[config.mk]
export PLATFORM = asap7
export DESIGN_NAME = serial_subtractor_ctrl
export DESIGN_NICKNAME = d
export VERILOG_FILES = /design/src/rtl/serial_subtractor_ctrl.sv
export SDC_FILE = /design/constraint.sdc
export NUM_CORES = 1
export LEC_CHECK = 0
export BUFFER_PORTS_ARGS = -buffer_cell BUFx4_ASAP7_75t_R
export CAP_MARGIN = 10
export CORE_ASPECT_RATIO = 1.1
export CORE_MARGIN = 0.75
export CORE_UTILIZATION = 50
export CORNER = TC
export CTS_BUF_LIST = BUFx8_ASAP7_75t_R
export CTS_CLUSTER_DIAMETER = 10
export CTS_CLUSTER_SIZE = 12
export DETAILED_ROUTE_END_ITERATION = 8
export PLACE_DENSITY = 0.73
export SLEW_MARGIN = 10
export SYNTH_ARGS = -nofsm -noshare
export SYNTH_HDL_FRONTEND = slang
export SYNTH_SLANG_ARGS = --single-unit
[constraint.sdc]
# times in ps, capacitances in fF
create_clock -name clk_i -period 630 [get_ports clk_i]
set_input_delay 126 -clock clk_i [delete_from_list [all_inputs] [get_ports clk_i]]
set_output_delay 126 -clock clk_i [all_outputs]
set_load 2 [all_outputs]
[src/rtl/serial_subtractor_ctrl.sv]
// Bit-serial subtractor: one full_subtractor time-shared LSB first over WIDTH cycles.
// Optional overflow_o output is compiled in when SERIAL_SUB_OVERFLOW_EN is defined.

module full_subtractor (
  input  logic a_i,
  input  logic b_i,
  input  logic bin_i,
  output logic d_o,
  output logic bout_o
);
  assign d_o    = a_i ^ b_i ^ bin_i;
  assign bout_o = (~a_i & (b_i | bin_i)) | (b_i & bin_i);
endmodule

module serial_subtractor_ctrl #(
  parameter int WIDTH = 8
) (
  input  logic             clk_i,
  input  logic             rst_i,
  input  logic             start_i,
  input  logic [WIDTH-1:0] a_i,
  input  logic [WIDTH-1:0] b_i,
  input  logic             borrow_in_i,
  output logic             busy_o,
  output logic             done_o,
  output logic [WIDTH-1:0] diff_o,
`ifdef SERIAL_SUB_OVERFLOW_EN
  output logic             overflow_o,
`endif
  output logic             borrow_out_o
);

  localparam int CW = (WIDTH < 2) ? 1 : $clog2(WIDTH);

  typedef enum logic [1:0] {
    IDLE = 2'd0,
    RUN  = 2'd1,
    DONE = 2'd2
  } state_t;

  state_t           r_state;
  logic [CW-1:0]    r_cnt;
  logic [WIDTH-1:0] r_a;
  logic [WIDTH-1:0] r_b;
  logic [WIDTH-1:0] r_res;
  logic             r_borrow;
`ifdef SERIAL_SUB_OVERFLOW_EN
  logic             r_a_msb;
  logic             r_b_msb;
`endif

  logic             w_d;
  logic             w_bout;
  logic [WIDTH-1:0] w_res_nxt;
  logic             w_last;

  full_subtractor u_fs (
    .a_i    (r_a[0]),
    .b_i    (r_b[0]),
    .bin_i  (r_borrow),
    .d_o    (w_d),
    .bout_o (w_bout)
  );

  // Result fills from the MSB end so after WIDTH shifts bit 0 lands in place.
  generate
    if (WIDTH == 1) begin : g_res_w1
      assign w_res_nxt = w_d;
    end else begin : g_res_wn
      assign w_res_nxt = {w_d, r_res[WIDTH-1:1]};
    end
  endgenerate

  assign w_last = (r_cnt == CW'(WIDTH - 1));

  always_ff @(posedge clk_i or posedge rst_i) begin
    if (rst_i) begin
      r_state      <= IDLE;
      r_cnt        <= '0;
      r_a          <= '0;
      r_b          <= '0;
      r_res        <= '0;
      r_borrow     <= 1'b0;
      busy_o       <= 1'b0;
      done_o       <= 1'b0;
      diff_o       <= '0;
      borrow_out_o <= 1'b0;
`ifdef SERIAL_SUB_OVERFLOW_EN
      r_a_msb      <= 1'b0;
      r_b_msb      <= 1'b0;
      overflow_o   <= 1'b0;
`endif
    end else begin
      case (r_state)
        IDLE: begin
          done_o <= 1'b0;
          if (start_i) begin
            r_a      <= a_i;
            r_b      <= b_i;
            r_borrow <= borrow_in_i;
            r_cnt    <= '0;
            r_res    <= '0;
            busy_o   <= 1'b1;
            r_state  <= RUN;
`ifdef SERIAL_SUB_OVERFLOW_EN
            r_a_msb  <= a_i[WIDTH-1];
            r_b_msb  <= b_i[WIDTH-1];
`endif
          end
        end
        RUN: begin
          r_res    <= w_res_nxt;
          r_borrow <= w_bout;
          r_a      <= r_a >> 1;
          r_b      <= r_b >> 1;
          r_cnt    <= r_cnt + CW'(1);
          // Outputs change only here so partial results are never visible.
          if (w_last) begin
            diff_o       <= w_res_nxt;
            borrow_out_o <= w_bout;
`ifdef SERIAL_SUB_OVERFLOW_EN
            overflow_o   <= (r_a_msb != r_b_msb) && (w_res_nxt[WIDTH-1] != r_a_msb);
`endif
            busy_o       <= 1'b0;
            done_o       <= 1'b1;
            r_state      <= DONE;
          end
        end
        DONE: begin
          done_o  <= 1'b0;
          r_state <= IDLE;
        end
        default: begin
          busy_o  <= 1'b0;
          done_o  <= 1'b0;
          r_state <= IDLE;
        end
      endcase
    end
  end

endmodule

==> results.json, run 1 <==
{
  "tns_ps": 0,
  "crit_start": "r_state[0]$_DFFE_PP0P_",
  "cts.sinks": 40,
  "clk_path_buf_depth": 2,
  "use_m3_pct": 14.55,
  "grt_overflow": 0,
  "finalMaxSlewViolations": 0,
  "finalHoldViolCount": 0,
  "yosys_register_bits": 40,
  "yosysTopAreaCellShare_pct": 54.45,
  "syn_area_sq_um": 27.85,
  "slew_headroom_pct": 39.12,
  "synth_cell_types": 25,
  "crit_chain": "INVx1 -> OAI21x1 -> AO21x1 -> OA21x2",
  "gp_congestion": 0.5114,
  "reg2reg_from": "r_state[0]$_DFFE_PP0P_",
  "drt.antenna.violating_nets": 0,
  "critPathBufInv": 1,
  "fillers": 328,
  "pwr_density_cell_mw_per_mm2": 11950,
  "grt_setup_unrepaired": "false",
  "slowest_delay_ps": 115,
  "port_buffers": 30,
  "end_kind": "flop",
  "ir_worst_vdd_v": 0.002896,
  "multi_input_area_sq_um": 10.10,
  "start_util_pct": 52.07,
  "fin_skew_ps": 2.341,
  "drtPass1Iterations": 3,
  "design_area_sq_um": 34.60,
  "num_rows": 28,
  "top_usage_layer": "M2",
  "grtUsagem2_pct": 17.45,
  "cp_slowest_cell": "DFFASRHQNx1",
  "cp.required_ps": 661,
  "coreArea_sq_um": 53.48,
  "yosys_most_used_dff": "DFFASRHQNx1",
  "status": "finished clean",
  "worstMarginPinSlew_ps": 194.8,
  "tritoncts": "done",
  "clock_latency_ps": 47,
  "dp_hpwl_microns": 306.9,
  "postCtsSetupBuffers": 0,
  "drc_errors": 0,
  "synthArstFlopShare_pct": 100.0,
  "antenna_cells": 0,
  "root_buffer": "BUFx8",
  "numCtsBuffers": 5,
  "dpl_cell_area_sq_um": 33.46,
  "area_growth_pct": 24.24,
  "grt_pass1_vias": 1735,
  "grt_max_degree": 41,
  "drive_gt1_share_pct": 29.55,
  "io_pins": 31,
  "ctsResizeCount": 0,
  "seq_area_sq_um": 15.16,
  "syn_inst": 179,
  "synth.most_common_cell": "DFFASRHQNx1",
  "period_share_pct": 54.54,
  "crit_family": "compound AO/OA/AOI/OAI gates",
  "drt_iter0_drc": 62,
  "cts_max_level": 2,
  "maxCapViolCount": 0,
  "fp.dieH_microns": 9.327,
  "ys_seq_area_share_pct": 54.45,
  "use_m4_pct": 2.064,
  "netlist_top_cells_count": "DFFASRHQNx1 (40), INVx1 (33), AOI21x1 (23)",
  "wl_per_cell_microns": 1.459,
  "cp_max_fo": 21,
  "chipWidth_microns": 8.615,
  "grt_pass1_wl_microns": 770,
  "leakage_nw": 20.84,
  "cts_hold_buffers": 0,
  "total_power_mw": 0.4133,
  "drt-total-wl_microns": 442,
  "vias": 1794,
  "fin_crit_ps": 343.6,
  "max_freq_mhz": 2910,
  "worstHoldStart": "r_res[7]$_DFFE_PP0P_",
  "hp-class": "reg -> reg",
  "path_clk_slew_ps": 16,
  "arrival_ps": 375,
  "syn_avg_cell_area_sq_um": 0.1556,
  "synth_area_leader_cell": "DFFASRHQNx1",
  "viasPerCell": 5.921,
  "worst_setup_path_start_kind": "flop",
  "yosys_warnings": 1,
  "path_class": "reg -> reg",
  "grt_util_all_layers_pct": 7.490,
  "setup_viol": 0,
  "synthTopCellsByArea": "DFFASRHQNx1 (54%), AOI21x1 (9.6%), OA211x2 (6.3%), INVx1 (5.2%), OR3x1 (5.0%)",
  "final_nets": 267,
  "die-area_sq_um": 80.35
}
-- final timing paths --
kind	endpoint	slack, ps	depth (start not counted)
max reg2reg	r_cnt[2]$_DFFE_PP0P_	286	4
min	r_res[6]$_DFFE_PP0P_	57	1
max	r_cnt[2]$_DFFE_PP0P_	286	4
max in group asynchronous	r_res[1]$_DFFE_PP0P_	475	3
min reg2reg	r_res[6]$_DFFE_PP0P_	57	1
min in group asynchronous	r_b[3]$_DFFE_PP0P_	124	3
-- routing by layer --
metal  up-vias  part of all wire [%]  routed length [microns]
M7           -                     0                        0
M1         688                     -                        -
M4          26                   6.6                       29
M3          89                    50                      219
M6           0                     0                        0
M5           0                   3.6                       16
M2         991                    40                      176
-- layout make-up --
class / instances / area share, %
Multi-Input combinational cell: 93 / 29.20
Tap cell: 56 / 4.720
Clock buffer: 6 / 3.034
Clock inverter: 2 / 0.2528
Timing Repair Buffer: 31 / 9.102
Sequential cell: 40 / 43.83
Tie cell: 40 / 5.057
Inverter: 35 / 4.804
-- cells by family after synthesis --
kind of cell	synth area share, %
buffers and inverters	9.110
adders and majority gates	0.7330
and+or+nand+nor	10.16
DFF	54.45
AOI/OAI and AO/OA	25.39
other	0.1571
-- through the flow --
stage                     hold WS (ps)  util [%]  std cells  setup WS, ps
final                            56.60     64.69        303         286.4
after global routing             58.38     64.69        303         276.5
after CTS                        56.77     64.69        303         290.3
after detailed placement         57.13     62.57        295         288.4
after global placement           56.52     62.57        295         292.9
after floorplan                  55.56         -        218         366.5
-- placed cells by master (no fill, tap or decap) --
cell / Yosys / layout
DFFASRHQNx1: 40 / 40
TIEHIx1: 1 / 40
INVx1: 33 / 35
BUFx4: 0 / 30
AOI21x1: 23 / 23
OR3x1: 16 / 16
OA211x2: 15 / 15
AND2x2: 9 / 9
OA21x2: 7 / 7
OAI22x1: 6 / 6
BUFx8: 0 / 6
OAI21x1: 3 / 3
NAND2x1: 3 / 3
OR2x2: 2 / 2
AO22x1: 2 / 2
AO21x1: 2 / 2
INVx3: 1 / 1
OR4x2: 1 / 1
INVx8: 1 / 1
AND3x1: 1 / 1
AO32x1: 1 / 1
AO221x1: 1 / 1
FAx1: 1 / 1
BUFx3: 2 / 1
-- worst reg2reg max path: stages, from the launching register on --
cell         delay, ps
DFFASRHQNx1        115
INVx1               49
OAI21x1             99
AO21x1              44
OA21x2              21
-- sequential cells by signal, indices dropped and copies added, names as in the netlist --
name and count:
borrow_out_o 1, done_o 1, r_a 8, busy_o 1, r_borrow 1, r_cnt 3, r_state 2, diff_o 8
r_res 7, r_b 8
-- report_power, final --
part / switching (mW) / total (mW) / internal [mW] / leakage, nW
registers: 0.0342 / 0.162 / 0.128 / 6.94
logic: 0.0927 / 0.194 / 0.101 / 12.4
clock network: 0.0240 / 0.0569 / 0.0329 / 1.48
total: 0.151 / 0.413 / 0.262 / 20.8
Power figures use the tool's default switching activity.
==> run 2, diff against run 1 <==
--- a/config.mk
+++ b/config.mk
@@ -15,7 +15,7 @@
 export CTS_CLUSTER_DIAMETER = 10
 export CTS_CLUSTER_SIZE = 12
 export DETAILED_ROUTE_END_ITERATION = 8
-export PLACE_DENSITY = 0.73
+export PLACE_DENSITY = 0.75
 export SLEW_MARGIN = 10
 export SYNTH_ARGS = -nofsm -noshare
 export SYNTH_HDL_FRONTEND = slang
==> constraint.sdc (replaced) <==
# times in ps, capacitances in fF
create_clock -name clk_i -period 300 [get_ports clk_i]
set_input_delay 60 -clock clk_i [delete_from_list [all_inputs] [get_ports clk_i]]
set_output_delay 60 -clock clk_i [all_outputs]
set_load 2 [all_outputs]
==> run 2 against run 1 <==
  * Utilization increased by 0.65 points
  * Final cell count up 1.7%
  * Global-route usage grew 0.15 points
  * Maximum frequency grew 40%
  * Register-to-register slack lost 230 ps
  * Clock skew rose by 0.13 ps
  * Wire length up 1.8%
  * Setup slack worse by 230 ps
  * Largest cell class unchanged
  * Critical endpoint is now diff_o[5]$_DFFE_PP0P_
==> results.json, run 2 (synthesis results as in run 1) <==
{
  "status": "finished clean",
  "grt_pass1_vias": 1793,
  "hold_depth": 2,
  "m2_length_microns": 159,
  "crit_chain": "OR2x2 -> OR4x2 -> AND2x2 -> AOI21x1",
  "pwr_density_cell_mw_per_mm2": 24980,
  "r2r_slack_ps": 55,
  "num_rows": 28,
  "path_clk_slew_ps": 16,
  "path_class": "reg -> reg",
  "clk_path_buf_depth": 2,
  "hp-class": "in -> reg",
  "cts_hold_buffers": 0,
  "slowest_delay_ps": 72,
  "arrival_ps": 274,
  "numCtsBuffers": 5,
  "die-area_sq_um": 80.35,
  "instances_no_fill": 308,
  "dp_hpwl_microns": 327.9,
  "cts_max_level": 2,
  "setup_ws_ps": 55.43,
  "gp_congestion": 0.5220,
  "drt-total-wl_microns": 450,
  "max_freq_mhz": 4089,
  "cp_slowest_cell": "DFFASRHQNx1",
  "port_buffers": 30,
  "tritoncts": "done",
  "grt_setup_unrepaired": "false",
  "postCtsSetupBuffers": 0,
  "leakage_nw": 21.37,
  "tns_ps": 0,
  "finalHoldViolCount": 0,
  "io_pins": 31,
  "slew_headroom_pct": 59.08,
  "dpl_cell_area_sq_um": 33.90,
  "end_kind": "flop",
  "ir_worst_vdd_v": 0.005804,
  "drt.antenna.violating_nets": 0,
  "reg2reg_from": "r_cnt[1]$_DFFE_PP0P_",
  "drtPass1Iterations": 4,
  "grt_overflow": 0,
  "maxCapViolCount": 0,
  "grtUsagem2_pct": 16.34,
  "reg.largest.list": "diff_o x8, r_a x8, r_b x8",
  "grt_util_all_layers_pct": 7.638,
  "wl_per_cell_microns": 1.461,
  "placed_cells": 300,
  "r2r_cells": 4,
  "design_area_sq_um": 34.95,
  "grt_pass1_wl_microns": 784,
  "fin_skew_ps": 2.475,
  "coreArea_sq_um": 53.48,
  "viasPerCell": 6.023,
  "clock_latency_ps": 48,
  "grt_max_degree": 41,
  "utilization_pct": 65.35,
  "start_util_pct": 52.07,
  "cts.sinks": 40,
  "root_buffer": "BUFx8",
  "wl_m4_microns": 37,
  "drc_errors": 0,
  "use_m4_pct": 2.417,
  "timing.rr.end": "diff_o[5]$_DFFE_PP0P_",
  "worst_setup_path_start_kind": "flop",
  "fillers": 309,
  "worstMarginPinSlew_ps": 130.9,
  "worstHoldStart": "b_i[7]",
  "period_share_pct": 81.52,
  "drive_gt1_share_pct": 31.35,
  "whs_ps": 39.33,
  "hold_end": "r_b[7]$_DFFE_PP0P_",
  "drt_iter0_drc": 38,
  "vias": 1855,
  "fp.dieH_microns": 9.327,
  "place_ws_ps": 51.39,
  "cp_max_fo": 11,
  "chipWidth_microns": 8.615,
  "antenna_cells": 0,
  "most-common-layout-cells": "DFFASRHQNx1 (40), TIEHIx1 (40), INVx1 (34), BUFx4 (30), AOI21x1 (23)",
  "setup_viol": 0,
  "top_usage_layer": "M2",
  "fin_crit_ps": 244.6,
  "use_m3_pct": 15.93,
  "ctsResizeCount": 0,
  "cp.required_ps": 330,
  "area_growth_pct": 25.50,
  "final_nets": 272,
  "wl_m3_microns": 239,
  "total_power_mw": 0.8731,
  "finalMaxSlewViolations": 0
}
run 2: changes by cell type in the layout (fill, tap and decap cells not counted):
cell,previous run,this run
INVx3,1,2
INVx2,0,1
BUFx3,1,6
INVx1,35,34
BUFx8,6,5
run 2: critical path: cells and delay by family, from the launching register on:
family / cells / cell delay [ps]
simple gates: 3 / 141
flops: 1 / 72
compound gates: 1 / 12
run 2: how the worst max path moves through the flow:
stage / end / slack (ps) / startpoint / cells past startpoint
after global routing: r_borrow$_DFFE_PP0P_ / 48 / r_state[1]$_DFFE_PP0P_ / 5
after CTS: diff_o[5]$_DFFE_PP0P_ / 56 / r_cnt[1]$_DFFE_PP0P_ / 4
after global placement: diff_o[2]$_DFFE_PP0P_ / 55 / r_cnt[1]$_DFFE_PP0P_ / 4
final: diff_o[5]$_DFFE_PP0P_ / 55 / r_cnt[1]$_DFFE_PP0P_ / 4
after detailed placement: diff_o[5]$_DFFE_PP0P_ / 51 / r_cnt[1]$_DFFE_PP0P_ / 4
after floorplan: diff_o[1]$_DFFE_PP0P_ / 61 / r_cnt[0]$_DFFE_PP0P_ / 5
run 2: layout make-up:
type / count / area, sq um / share of cell area (%)
tie: 40 / 1.750 / 5.006
inverter: 35 / 1.662 / 4.756
clock inverter: 3 / 0.1750 / 0.5006
tap: 56 / 1.633 / 4.673
clock buffer: 5 / 0.8748 / 2.503
sequential: 40 / 15.16 / 43.39
multi-input combinational: 93 / 10.10 / 28.91
timing repair buffer: 36 / 3.587 / 10.26
run 2: per-layer routing:
metal | vias to the layer above | share of wire (%)
M1 | 698 | -
M2 | 1030 | 35
M3 | 102 | 53
M4 | 25 | 8.2
M5 | 0 | 3.1
M6 | 0 | 0
M7 | - | 0
run 2: where the power goes:
part / total, mW / switching, mW / internal [mW]
registers: 0.330 / 0.0614 / 0.269
logic: 0.431 / 0.209 / 0.222
clock network: 0.111 / 0.0520 / 0.0595
total: 0.873 / 0.322 / 0.551
